===== src/rtl/l2_port_arbiter.sv =====
// Two-port arbiter for the L2 port, shared by JTAG (port 0) and a system master (port 1).
// Round-robin with burst lock. Defining L2_ARB_JTAG_PRIO_EN makes port 0 win every tie.
module l2_port_arbiter #(
  parameter int ADDR_W    = 32,
  parameter int DATA_W    = 32,
  parameter int MAX_OUTST = 2,
  parameter int MAX_LOCK  = 256
) (
  input  logic                     clk_i,
  input  logic                     rst_i,
  input  logic [1:0]               req_i,
  input  logic [1:0]               lock_i,
  input  logic [1:0][ADDR_W-1:0]   addr_i,
  input  logic [1:0]               we_i,
  input  logic [1:0][DATA_W/8-1:0] be_i,
  input  logic [1:0][DATA_W-1:0]   wdata_i,
  output logic [1:0]               gnt_o,
  output logic [1:0]               rvalid_o,
  output logic [DATA_W-1:0]        rdata_o,
  output logic                     mem_req_o,
  input  logic                     mem_gnt_i,
  output logic [ADDR_W-1:0]        mem_addr_o,
  output logic                     mem_we_o,
  output logic [DATA_W/8-1:0]      mem_be_o,
  output logic [DATA_W-1:0]        mem_wdata_o,
  input  logic                     mem_rvalid_i,
  input  logic [DATA_W-1:0]        mem_rdata_i,
  output logic                     lock_break_o
);

  localparam int PTR_W  = (MAX_OUTST > 1) ? $clog2(MAX_OUTST) : 1;
  localparam int CNT_W  = $clog2(MAX_OUTST + 1);
  localparam int LCNT_W = $clog2(MAX_LOCK + 1);
  localparam int LB_W   = LCNT_W + 1;

  typedef enum logic [1:0] {
    IDLE  = 2'd0,
    LOCK0 = 2'd1,
    LOCK1 = 2'd2
  } state_t;

  state_t               state_reg;
  logic                 last_reg;
  logic                 hold_valid_reg;
  logic                 hold_port_reg;
  logic [LCNT_W-1:0]    lock_cnt_reg;
  logic [MAX_OUTST-1:0] id_mem_reg;
  logic [PTR_W-1:0]     wr_ptr_reg;
  logic [PTR_W-1:0]     rd_ptr_reg;
  logic [CNT_W-1:0]     count_reg;

  logic            win;
  logic            win_req;
  logic            fifo_full;
  logic            accept;
  logic            pop;
  logic            head;
  logic [LB_W-1:0] lock_beats;
  logic            break_hit;

  // A waiting winner keeps the port until it is served or withdraws its request.
  always_comb begin
    win = 1'b0;
    case (state_reg)
      LOCK0: win = 1'b0;
      LOCK1: win = 1'b1;
      default: begin
        if (hold_valid_reg && req_i[hold_port_reg]) begin
          win = hold_port_reg;
        end else if (&req_i) begin
`ifdef L2_ARB_JTAG_PRIO_EN
          win = 1'b0;
`else
          win = ~last_reg;
`endif
        end else begin
          win = req_i[1];
        end
      end
    endcase
  end

  assign fifo_full   = (count_reg == CNT_W'(MAX_OUTST));
  assign win_req     = req_i[win];
  assign mem_req_o   = win_req & ~fifo_full & ~rst_i;
  assign accept      = mem_req_o & mem_gnt_i;
  assign mem_addr_o  = addr_i[win];
  assign mem_we_o    = we_i[win];
  assign mem_be_o    = be_i[win];
  assign mem_wdata_o = wdata_i[win];

  assign head    = id_mem_reg[rd_ptr_reg];
  assign pop     = mem_rvalid_i & (count_reg != '0) & ~rst_i;
  assign rdata_o = mem_rdata_i;

  // Beats of the current burst including this one; a fresh burst starts at 1.
  assign lock_beats   = (state_reg == IDLE) ? LB_W'(1) : ({1'b0, lock_cnt_reg} + LB_W'(1));
  assign break_hit    = accept & lock_i[win] & (lock_beats >= LB_W'(MAX_LOCK));
  assign lock_break_o = break_hit;

  generate
    for (genvar gi = 0; gi < 2; gi++) begin : g_port
      assign gnt_o[gi]    = accept & (win == 1'(gi));
      assign rvalid_o[gi] = pop & (head == 1'(gi));
    end
  endgenerate

  always_ff @(posedge clk_i) begin
    if (rst_i) begin
      state_reg      <= IDLE;
      last_reg       <= 1'b1;
      hold_valid_reg <= 1'b0;
      hold_port_reg  <= 1'b0;
      lock_cnt_reg   <= '0;
      id_mem_reg     <= '0;
      wr_ptr_reg     <= '0;
      rd_ptr_reg     <= '0;
      count_reg      <= '0;
    end else begin
      hold_valid_reg <= win_req & ~accept;
      hold_port_reg  <= win;
      if (accept) begin
        last_reg               <= win;
        id_mem_reg[wr_ptr_reg] <= win;
        wr_ptr_reg             <= wr_ptr_reg + PTR_W'(1);
      end
      if (pop) begin
        rd_ptr_reg <= rd_ptr_reg + PTR_W'(1);
      end
      count_reg <= count_reg + CNT_W'(accept) - CNT_W'(pop);

      case (state_reg)
        IDLE: begin
          if (accept && lock_i[win] && !break_hit) begin
            state_reg    <= win ? LOCK1 : LOCK0;
            lock_cnt_reg <= LCNT_W'(1);
          end
        end
        default: begin
          if (accept) begin
            if (!lock_i[win] || break_hit) begin
              state_reg    <= IDLE;
              lock_cnt_reg <= '0;
            end else begin
              lock_cnt_reg <= lock_beats[LCNT_W-1:0];
            end
          end else if (!req_i[win] && !lock_i[win]) begin
            state_reg    <= IDLE;
            lock_cnt_reg <= '0;
          end
        end
      endcase
    end
  end

endmodule


===== config.mk =====
export PLATFORM = ihp-sg13g2
export DESIGN_NAME = l2_port_arbiter
export DESIGN_NICKNAME = d
export VERILOG_FILES = /design/src/rtl/l2_port_arbiter.sv
export SDC_FILE = /design/constraint.sdc
export NUM_CORES = 1
export LEC_CHECK = 0
export BUFFER_PORTS_ARGS = -buffer_cell sg13g2_buf_2
export CAP_MARGIN = 20
export CORE_UTILIZATION = 38
export DETAILED_ROUTE_END_ITERATION = 16
export GPL_ROUTABILITY_DRIVEN = 1
export PLACE_DENSITY = 0.9
export SLEW_MARGIN = 15
export SYNTH_ARGS = -nofsm -noshare
export SYNTH_HDL_FRONTEND = slang
export SYNTH_SLANG_ARGS = --single-unit

===== constraint.sdc =====
create_clock -name clk_i -period 1.5 [get_ports clk_i]
set_input_delay 0.3 -clock clk_i [delete_from_list [all_inputs] [get_ports clk_i]]
set_output_delay 0.3 -clock clk_i [all_outputs]
set_load 0.01 [all_outputs]

===== ihp-sg13g2_excerpts/config.mk =====
# Excerpt of ihp-sg13g2/config.mk
# The design's config.mk overrides what is set with ?=.
export DONT_USE_CELLS += \
sg13g2_lgcp_1 \
sg13g2_sighold \
sg13g2_slgcp_1 \
sg13g2_dfrbp_2
export IO_PLACER_V ?= Metal2
export IO_PLACER_H ?= Metal3
export MIN_ROUTING_LAYER    ?= Metal2
export MAX_ROUTING_LAYER    ?= Metal5

===== ihp-sg13g2_excerpts/tech.lef =====
# Excerpt of ihp-sg13g2/lef/sg13g2_tech.lef
LAYER Metal2
  TYPE ROUTING ;
  DIRECTION VERTICAL ;
  PITCH 0.48 ;
  WIDTH 0.20 ;
END Metal2
LAYER Metal3
  TYPE ROUTING ;
  DIRECTION HORIZONTAL ;
  PITCH 0.42 ;
  WIDTH 0.20 ;
END Metal3
LAYER Metal4
  TYPE ROUTING ;
  DIRECTION VERTICAL ;
  PITCH 0.48 ;
  WIDTH 0.20 ;
END Metal4
LAYER Metal5
  TYPE ROUTING ;
  DIRECTION HORIZONTAL ;
  PITCH 0.42 ;
  WIDTH 0.20 ;
END Metal5
# Excerpt of ihp-sg13g2/lef/sg13g2_stdcell.lef
SITE CoreSite
  CLASS CORE ;
  SIZE 0.48 BY 3.78 ;
END CoreSite

===== ihp-sg13g2_excerpts/setRC.tcl =====
# Excerpt of ihp-sg13g2/setRC.tcl
# kohm/um and pF/um, for estimates until the routed wires are extracted.
set_layer_rc -layer Metal2 -resistance 2.53519E-03 -capacitance 1.69121E-04
set_layer_rc -layer Metal3 -resistance 1.54329E-03 -capacitance 1.82832E-04
set_layer_rc -layer Metal4 -resistance 6.31424E-04 -capacitance 1.66454E-04
set_layer_rc -layer Metal5 -resistance 6.84051E-04 -capacitance 8.57431E-05
set_wire_rc -signal -resistance 2.07259E-03 -capacitance 1.73072E-04
set_wire_rc -clock -resistance 2.48603E-03 -capacitance 1.44812E-04

===== ihp-sg13g2_excerpts/cells.lib =====
/* Excerpt of the cell library that the flow read, with its values unchanged. Cells: for some kinds
   of gate, the type with the most instances after synthesis. Some cells of the worst setup path
   after layout are included. Delay tables are given for some arcs of that path, cut to the rows and
   columns near its slews and loads. Other cells, attributes and tables are omitted. */
/* ihp-sg13g2/lib/sg13g2_stdcell_typ_1p20V_25C.lib */
library (sg13g2_stdcell_typ_1p20V_25C) {
  delay_model : table_lookup;
  capacitive_load_unit (1,pf);
  leakage_power_unit : "1pW";
  time_unit : "1ns";
  voltage_unit : "1V";
  nom_temperature : 25;
  nom_voltage : 1.2;
  operating_conditions (sg13g2_stdcell_typ_1p20V_25C) {
    process : 1;
    temperature : 25;
    voltage : 1.2;
  }
  lu_table_template (TIMING_DELAY_7x7ds1) {
    variable_1 : input_net_transition;
    variable_2 : total_output_net_capacitance;
  }
  cell (sg13g2_and4_1) {
    area : 14.5152;
    pin (X) {
      direction : "output";
      function : "(A*B*C*D)";
      max_capacitance : 0.3;
      timing () {
        related_pin : "A";
        timing_sense : positive_unate;
        timing_type : combinational;
        cell_rise (TIMING_DELAY_7x7ds1) {
          index_1 ("0.0966, 0.174");
          index_2 ("0.001, 0.0234");
          values ( \
            "0.14386, 0.227413", \
            "0.168425, 0.252895" \
          );
        }
      }
    }
    pin (A) {
      direction : "input";
      capacitance : 0.00236977;
    }
    pin (B) {
      direction : "input";
      capacitance : 0.00249579;
    }
    pin (C) {
      direction : "input";
      capacitance : 0.00249119;
    }
    pin (D) {
      direction : "input";
      capacitance : 0.00249915;
    }
  }
  cell (sg13g2_buf_1) {
    area : 7.2576;
    cell_leakage_power : 110.317;
    pin (X) {
      direction : "output";
      function : "A";
      max_capacitance : 0.3;
    }
    pin (A) {
      direction : "input";
      capacitance : 0.00226339;
    }
  }
  cell (sg13g2_buf_2) {
    area : 9.072;
    pin (X) {
      direction : "output";
      function : "A";
      max_capacitance : 0.6;
      timing () {
        related_pin : "A";
        timing_sense : positive_unate;
        timing_type : combinational;
        cell_rise (TIMING_DELAY_7x7ds1) {
          index_1 ("0.0186, 0.0966");
          index_2 ("0.001, 0.0468, 0.078");
          values ( \
            "0.0560683, 0.126202, 0.169967", \
            "0.0935084, 0.164723, 0.20844" \
          );
        }
        cell_fall (TIMING_DELAY_7x7ds1) {
          index_1 ("0.0186, 0.0966");
          index_2 ("0.001, 0.0468");
          values ( \
            "0.0610477, 0.122568", \
            "0.0973287, 0.160149" \
          );
        }
      }
    }
    pin (A) {
      direction : "input";
      capacitance : 0.00261926;
    }
  }
  cell (sg13g2_dfrbpq_1) {
    area : 48.9888;
    cell_leakage_power : 510.516;
    pin (Q) {
      direction : "output";
      function : "IQ";
      max_capacitance : 0.3;
    }
    pin (CLK) {
      direction : "input";
      capacitance : 0.00276968;
    }
    pin (D) {
      direction : "input";
      capacitance : 0.00141962;
    }
    pin (RESET_B) {
      direction : "input";
      capacitance : 0.00508666;
    }
    ff (IQ,IQN) {
      clear : "RESET_B'";
      clocked_on : "CLK";
      next_state : "D";
    }
  }
  cell (sg13g2_dfrbpq_2) {
    area : 50.8032;
    pin (Q) {
      direction : "output";
      function : "IQ";
      max_capacitance : 0.6;
      timing () {
        related_pin : "CLK";
        timing_sense : non_unate;
        timing_type : rising_edge;
        cell_fall (TIMING_DELAY_7x7ds1) {
          index_1 ("0.0186, 0.0966, 0.174");
          index_2 ("0.001, 0.0468");
          values ( \
            "0.166796, 0.229169", \
            "0.204373, 0.266674", \
            "0.229688, 0.291984" \
          );
        }
      }
    }
    pin (CLK) {
      direction : "input";
      capacitance : 0.00277906;
    }
    pin (D) {
      direction : "input";
      capacitance : 0.00142328;
    }
    pin (RESET_B) {
      direction : "input";
      capacitance : 0.00513072;
    }
    ff (IQ,IQN) {
      clear : "RESET_B'";
      clocked_on : "CLK";
      next_state : "D";
    }
  }
  cell (sg13g2_mux2_1) {
    area : 18.144;
    cell_leakage_power : 246.339;
    pin (X) {
      direction : "output";
      function : "(!S*A0)+(S*A1)";
      max_capacitance : 0.3;
    }
    pin (A0) {
      direction : "input";
      capacitance : 0.00278055;
    }
    pin (A1) {
      direction : "input";
      capacitance : 0.00288461;
    }
    pin (S) {
      direction : "input";
      capacitance : 0.00505031;
    }
  }
  cell (sg13g2_nand4_1) {
    area : 10.8864;
    pin (Y) {
      direction : "output";
      function : "!(A*B*C*D)";
      max_capacitance : 0.3;
      timing () {
        related_pin : "A";
        timing_sense : negative_unate;
        timing_type : combinational;
        cell_rise (TIMING_DELAY_7x7ds1) {
          index_1 ("0.0186, 0.0966");
          index_2 ("0.001, 0.0234");
          values ( \
            "0.0272544, 0.0907524", \
            "0.0525253, 0.133998" \
          );
        }
      }
    }
    pin (A) {
      direction : "input";
      capacitance : 0.00287103;
    }
    pin (B) {
      direction : "input";
      capacitance : 0.00301034;
    }
    pin (C) {
      direction : "input";
      capacitance : 0.00302907;
    }
    pin (D) {
      direction : "input";
      capacitance : 0.00299934;
    }
  }
  cell (sg13g2_nor4_2) {
    area : 21.7728;
    pin (Y) {
      direction : "output";
      function : "!(A+B+C+D)";
      max_capacitance : 0.6;
      timing () {
        related_pin : "B";
        timing_sense : negative_unate;
        timing_type : combinational;
        cell_rise (TIMING_DELAY_7x7ds1) {
          index_1 ("0.0186, 0.0966, 0.174");
          index_2 ("0.001, 0.0468");
          values ( \
            "0.106402, 0.381209", \
            "0.131772, 0.407908", \
            "0.148284, 0.429142" \
          );
        }
      }
    }
    pin (A) {
      direction : "input";
      capacitance : 0.00575888;
    }
    pin (B) {
      direction : "input";
      capacitance : 0.00571716;
    }
    pin (C) {
      direction : "input";
      capacitance : 0.00567206;
    }
    pin (D) {
      direction : "input";
      capacitance : 0.00553397;
    }
  }
  cell (sg13g2_o21ai_1) {
    area : 9.072;
    cell_leakage_power : 126.64;
    pin (Y) {
      direction : "output";
      function : "!((A1+A2)*B1)";
      max_capacitance : 0.3;
    }
    pin (A1) {
      direction : "input";
      capacitance : 0.00337155;
    }
    pin (A2) {
      direction : "input";
      capacitance : 0.0033406;
    }
    pin (B1) {
      direction : "input";
      capacitance : 0.00320963;
    }
  }
}

---- Cells and area after synthesis, for the excerpt's cell types ----
instances and area
  library cell                   number  area (um2)
  mux2_1                         71      1288.2
  buf_1                          34      246.8
  dfrbpq_1                       19      930.8
  o21ai_1                        16      145.2
  nand4_1                        11      119.8
  and4_1                         4       58.1
  nor4_2                         1       21.8
  buf_2                          1       9.1
  types not in the excerpt (30)  121     1259.1
  all cells                      278     4078.7

---- Cell delays on the worst setup path of the routed design ----
Loads are pin plus wire capacitance. Wire resistance can move a delay away from a plain table lookup.
launch
  path kind ............................... reg2out
  launch clock arrival .................... 0.1868 ns
arcs
  library cell  arc     edge in and out  wire delay to the input (ns)  input transition (ns)  fanout  load capacitance (pF)  cell delay (ns)
  dfrbpq_2      CLK->Q  rise->fall       0.0000                        0.0395                 3       0.0108                 0.1901
  buf_2         A->X    fall->fall       0.0001                        0.0301                 2       0.0077                 0.0754
  nand2b_2      A_N->Y  fall->fall       0.0000                        0.0251                 3       0.0138                 0.1164
  nand4_1       A->Y    fall->rise       0.0002                        0.0550                 2       0.0063                 0.0559
  nand4_1       B->Y    rise->fall       0.0000                        0.0545                 2       0.0117                 0.1696
  buf_1         A->X    fall->fall       0.0002                        0.1607                 1       0.0072                 0.1179
  nor4_2        B->Y    fall->rise       0.0001                        0.0356                 2       0.0113                 0.1735
  and4_1        A->X    rise->rise       0.0002                        0.1562                 1       0.0042                 0.1748
  buf_2         A->X    rise->rise       0.0000                        0.0449                 1       0.0129                 0.0869
at the end point
  data arrival time ....................... 1.3484 ns
  data required time ...................... 1.2000 ns
  path slack .............................. -0.1484 ns

==> impl_results.md <==
- Synth area leaders: mux2_1, dfrbpq_1, buf_1
- P_sw: about 0.70 mW
- Vias: 2907
- Power density over the cells: between 300 and 400 mW/mm2
- Share of cells above drive strength 1: 0.4954
- Fin. Hold Viols: 0
- Port Buffer Count: 220
- Largest net degree at the start of global routing: 9
- Area growth, synth to finish: 65.88%
- Dpl hpwl: approximately 13 mm
- Multi-input logic area: 0.002591 mm2
- Clock Power Share: 0.097
- Antenna Nets Post-Route: 0
- Metal3 wire len: 6.452 mm
- Max-cap check violation count: 0
- H-tree depth: 2
- Pre-CTS setup slack: -0.09040 ns
- Critical path peak fanout: 3
- Initial antenna violation count: 0
- Final worst slack: -0.1484 ns
- Number of global-route vias before repair: ~3000
- Hold Path Class: reg2reg
- Cell taking the most area after synthesis: mux2_1
- Clock skew: between 0.003 and 0.004 ns
- Routed len/inst: roughly 28 um
- Reg area: 936.2 um2
- Worst slew margin relative to its limit: 0.9157
- Vias per inst: between 5 and 6
- Largest register FFs: 8
- Yosys top cell area share: 0.3158
- Peak supply drop: between 0.003 and 0.004 V
- Largest family of logic cells by synthesized area: multiplexers
- Yosys cell types: 38
- Root buf cell: buf_4
- Worst setup SP type: flop
- Most frequent cells after synthesis: mux2_1, buf_1, dfrbpq_1
- Global Route Usage Sum: 0.1040
- Sw Share: 0.2854
- Pleak: 293.0 nW
- Min Tclk post-route: 1.648 ns
- CTS Sinks: 19
- Worst-Margin Slew: around 0.21 ns
- TritonCTS clock tree: done
- Starting density of the core: 0.3873
- Area share of and/or/nand/nor cells after synthesis: 0.2260
- Sequential fraction of the synthesis area: 0.2282
- Run status: complete, but fails checks
- CTS Buffer Depth: 2
- Gpl congestion: 0.6027
- Worst Path Arrival: around 1.4 ns
- Avg Cell Area, Syn: between 10 and 15 um2
- Final setup viols: 70
- Nets@finish: approximately 720
- First-pass GRT wire length: between 20 and 25 mm
- Seq pwr share: 0.302
- #FFs+latches synth: 19
- Pins Over Slew Limit: 0
- DR pass1 iterations: 4
- RSZ-0062 raised after global routing: true
- Placed cells: roughly 520
- Die X-Extent: 138.6 um
- DP Area: between 0.006 and 0.007 mm2
- Setup crit end kind: output port
- Pins over their fanout limit: 0
- Required time of the critical path: roughly 1.2 ns
- Antenna cells: 0
- Die area: between 0.015 and 0.02 mm2
- Tap cells: 0
- Metal4 wire length: 436 um
- Cells after Synth: roughly 280
- Worst-path clk slew: approximately 0.040 ns
- Mux share of post-synthesis cell area: 0.3158
- Failing checks: setup timing
- GRT overflow: 0
- Die Ht: ~140 um
- IO Pins: between 200 and 300
- Clk Latency, worst-skew pair: 0.19 ns
- Rows: 27
- Fillers: around 550
- XOR/XNOR Fraction of Synth Area: 0.01424
- Final design area excluding fillers: ~0.0068 mm2
- Combinational share of power: 0.601
- Post-route setup TNS: -5.529 ns
- Final WL: about 15 mm
- Kind of critical path: reg2out
- TritonCTS Buffers: 5
- Hold_buf cts: 0
- YS warnings: 1
- Core area: between 0.01 and 0.015 mm2
- Fmax: between 600 and 700 MHz
- Synthesized area: 0.004079 mm2
- Final cycle utilization of the critical path: 1.099
- Remaining DRCs: 0
- Metal2 WL: 8.515 mm
- Top_reg_cell synth: dfrbpq_1
- DR iter-0 viols: about 140
- Complex-gate fraction of the synthesized area: 0.07383
- Internal Power: ~1.8 mW
- Most numerous cell in the Yosys netlist: mux2_1
- Non-filler cells, final: around 540
through the flow:
stage | power, mW | util | hold slack (ns)
4_1_cts | 2.412 | 0.6343 | 0.3166
5_1_grt | 2.580 | 0.6424 | 0.3358
6_report | 2.467 | 0.6424 | 0.3158
3_5_place_dp | 1.963 | 0.5859 | 0.3063
3_3_place_gp | 1.927 | 0.5859 | 0.2977
2_1_floorplan | 1.495 | - | 0.2851
cells in the final DEF, fill, tap and decap left out, types with 2 or more instances in the layout:
cell      count
a21oi_1       7
a21oi_2       2
a221oi_1      2
a22oi_1       2
and2_1        6
and3_1        2
and4_1        4
buf_1        44
buf_16        8
buf_2       227
buf_4         6
buf_8         8
dfrbpq_1     16
dfrbpq_2      3
inv_1        14
mux2_1       71
nand2_1       6
nand2b_1      3
nand2b_2      2
nand3_1      12
nand3b_1      6
nand4_1      11
nor2_1       11
nor2_2        2
nor2b_1       8
nor2b_2       2
nor3_1        6
nor3_2        2
nor4_1        2
o21ai_1      16
or2_2         2
tiehi        19
xnor2_1       3
final cells by class:
| type | count | share of cell area |
|---|---|---|
| repair buffers | 288 | 0.4352 |
| inverters | 14 | 0.01153 |
| flip-flops and latches | 19 | 0.1384 |
| clock buffers | 5 | 0.01073 |
| clock inverters | 1 | 0.0008045 |
| tie cells | 19 | 0.02038 |
| multi-input cells | 197 | 0.3829 |
final timing paths:
kind	startpoint	to	slack (ns)	depth (start not counted)
hold reg to reg	id_mem_reg[0]$_SDFFE_PP0P_	id_mem_reg[0]$_SDFFE_PP0P_	0.32	2
setup / recovery	hold_valid_reg$_SDFF_PP0_	lock_break_o	-0.15	8
setup reg to reg	state_reg[0]$_SDFFE_PP0P_	lock_cnt_reg[0]$_SDFFE_PP0P_	0.11	9
hold / removal	id_mem_reg[0]$_SDFFE_PP0P_	id_mem_reg[0]$_SDFFE_PP0P_	0.32	2
kinds of logic (layout without fill, tap and decap cells):
| group | count (synthesis) | in the layout |
|---|---|---|
| flops | 19 | 19 |
| xor+xnor | 4 | 4 |
| simple gates | 92 | 92 |
| mux | 71 | 71 |
| buf+inv | 61 | 308 |
| other cells | 1 | 19 |
| compound gates | 30 | 30 |
critical path, stage by stage (launching register included):
cell and delay [ns]:
dfrbpq_2 0.19, buf_2 0.08, nand2b_2 0.12, nand4_1 0.06
nand4_1 0.17, buf_1 0.12, nor4_2 0.17, and4_1 0.17
buf_2 0.09
power by group through the flow:
stage,registers [mW],logic (mW),clock network [mW]
after detailed placement,0.753,1.21,0
final,0.744,1.48,0.239
after floorplan,0.749,0.746,0
after global routing,0.747,1.57,0.262
after global placement,0.752,1.18,0
after CTS,0.744,1.42,0.245
what timing repair did:
item | CTS | global route
pin swaps | 19 | 9
resized for setup | 31 | 11
setup buffers | 22 | 6
endpoints found under the hold margin | 0 | 0
setup endpoints to repair | 73 | 82
gates cloned | 0 | 0
metal layers:
layer,part of all wire,global-route usage
Metal5,0.00039,0
Metal4,0.028,0.002188
Metal3,0.42,0.1513
Metal2,0.55,0.2790
Power figures use the tool's default switching activity.
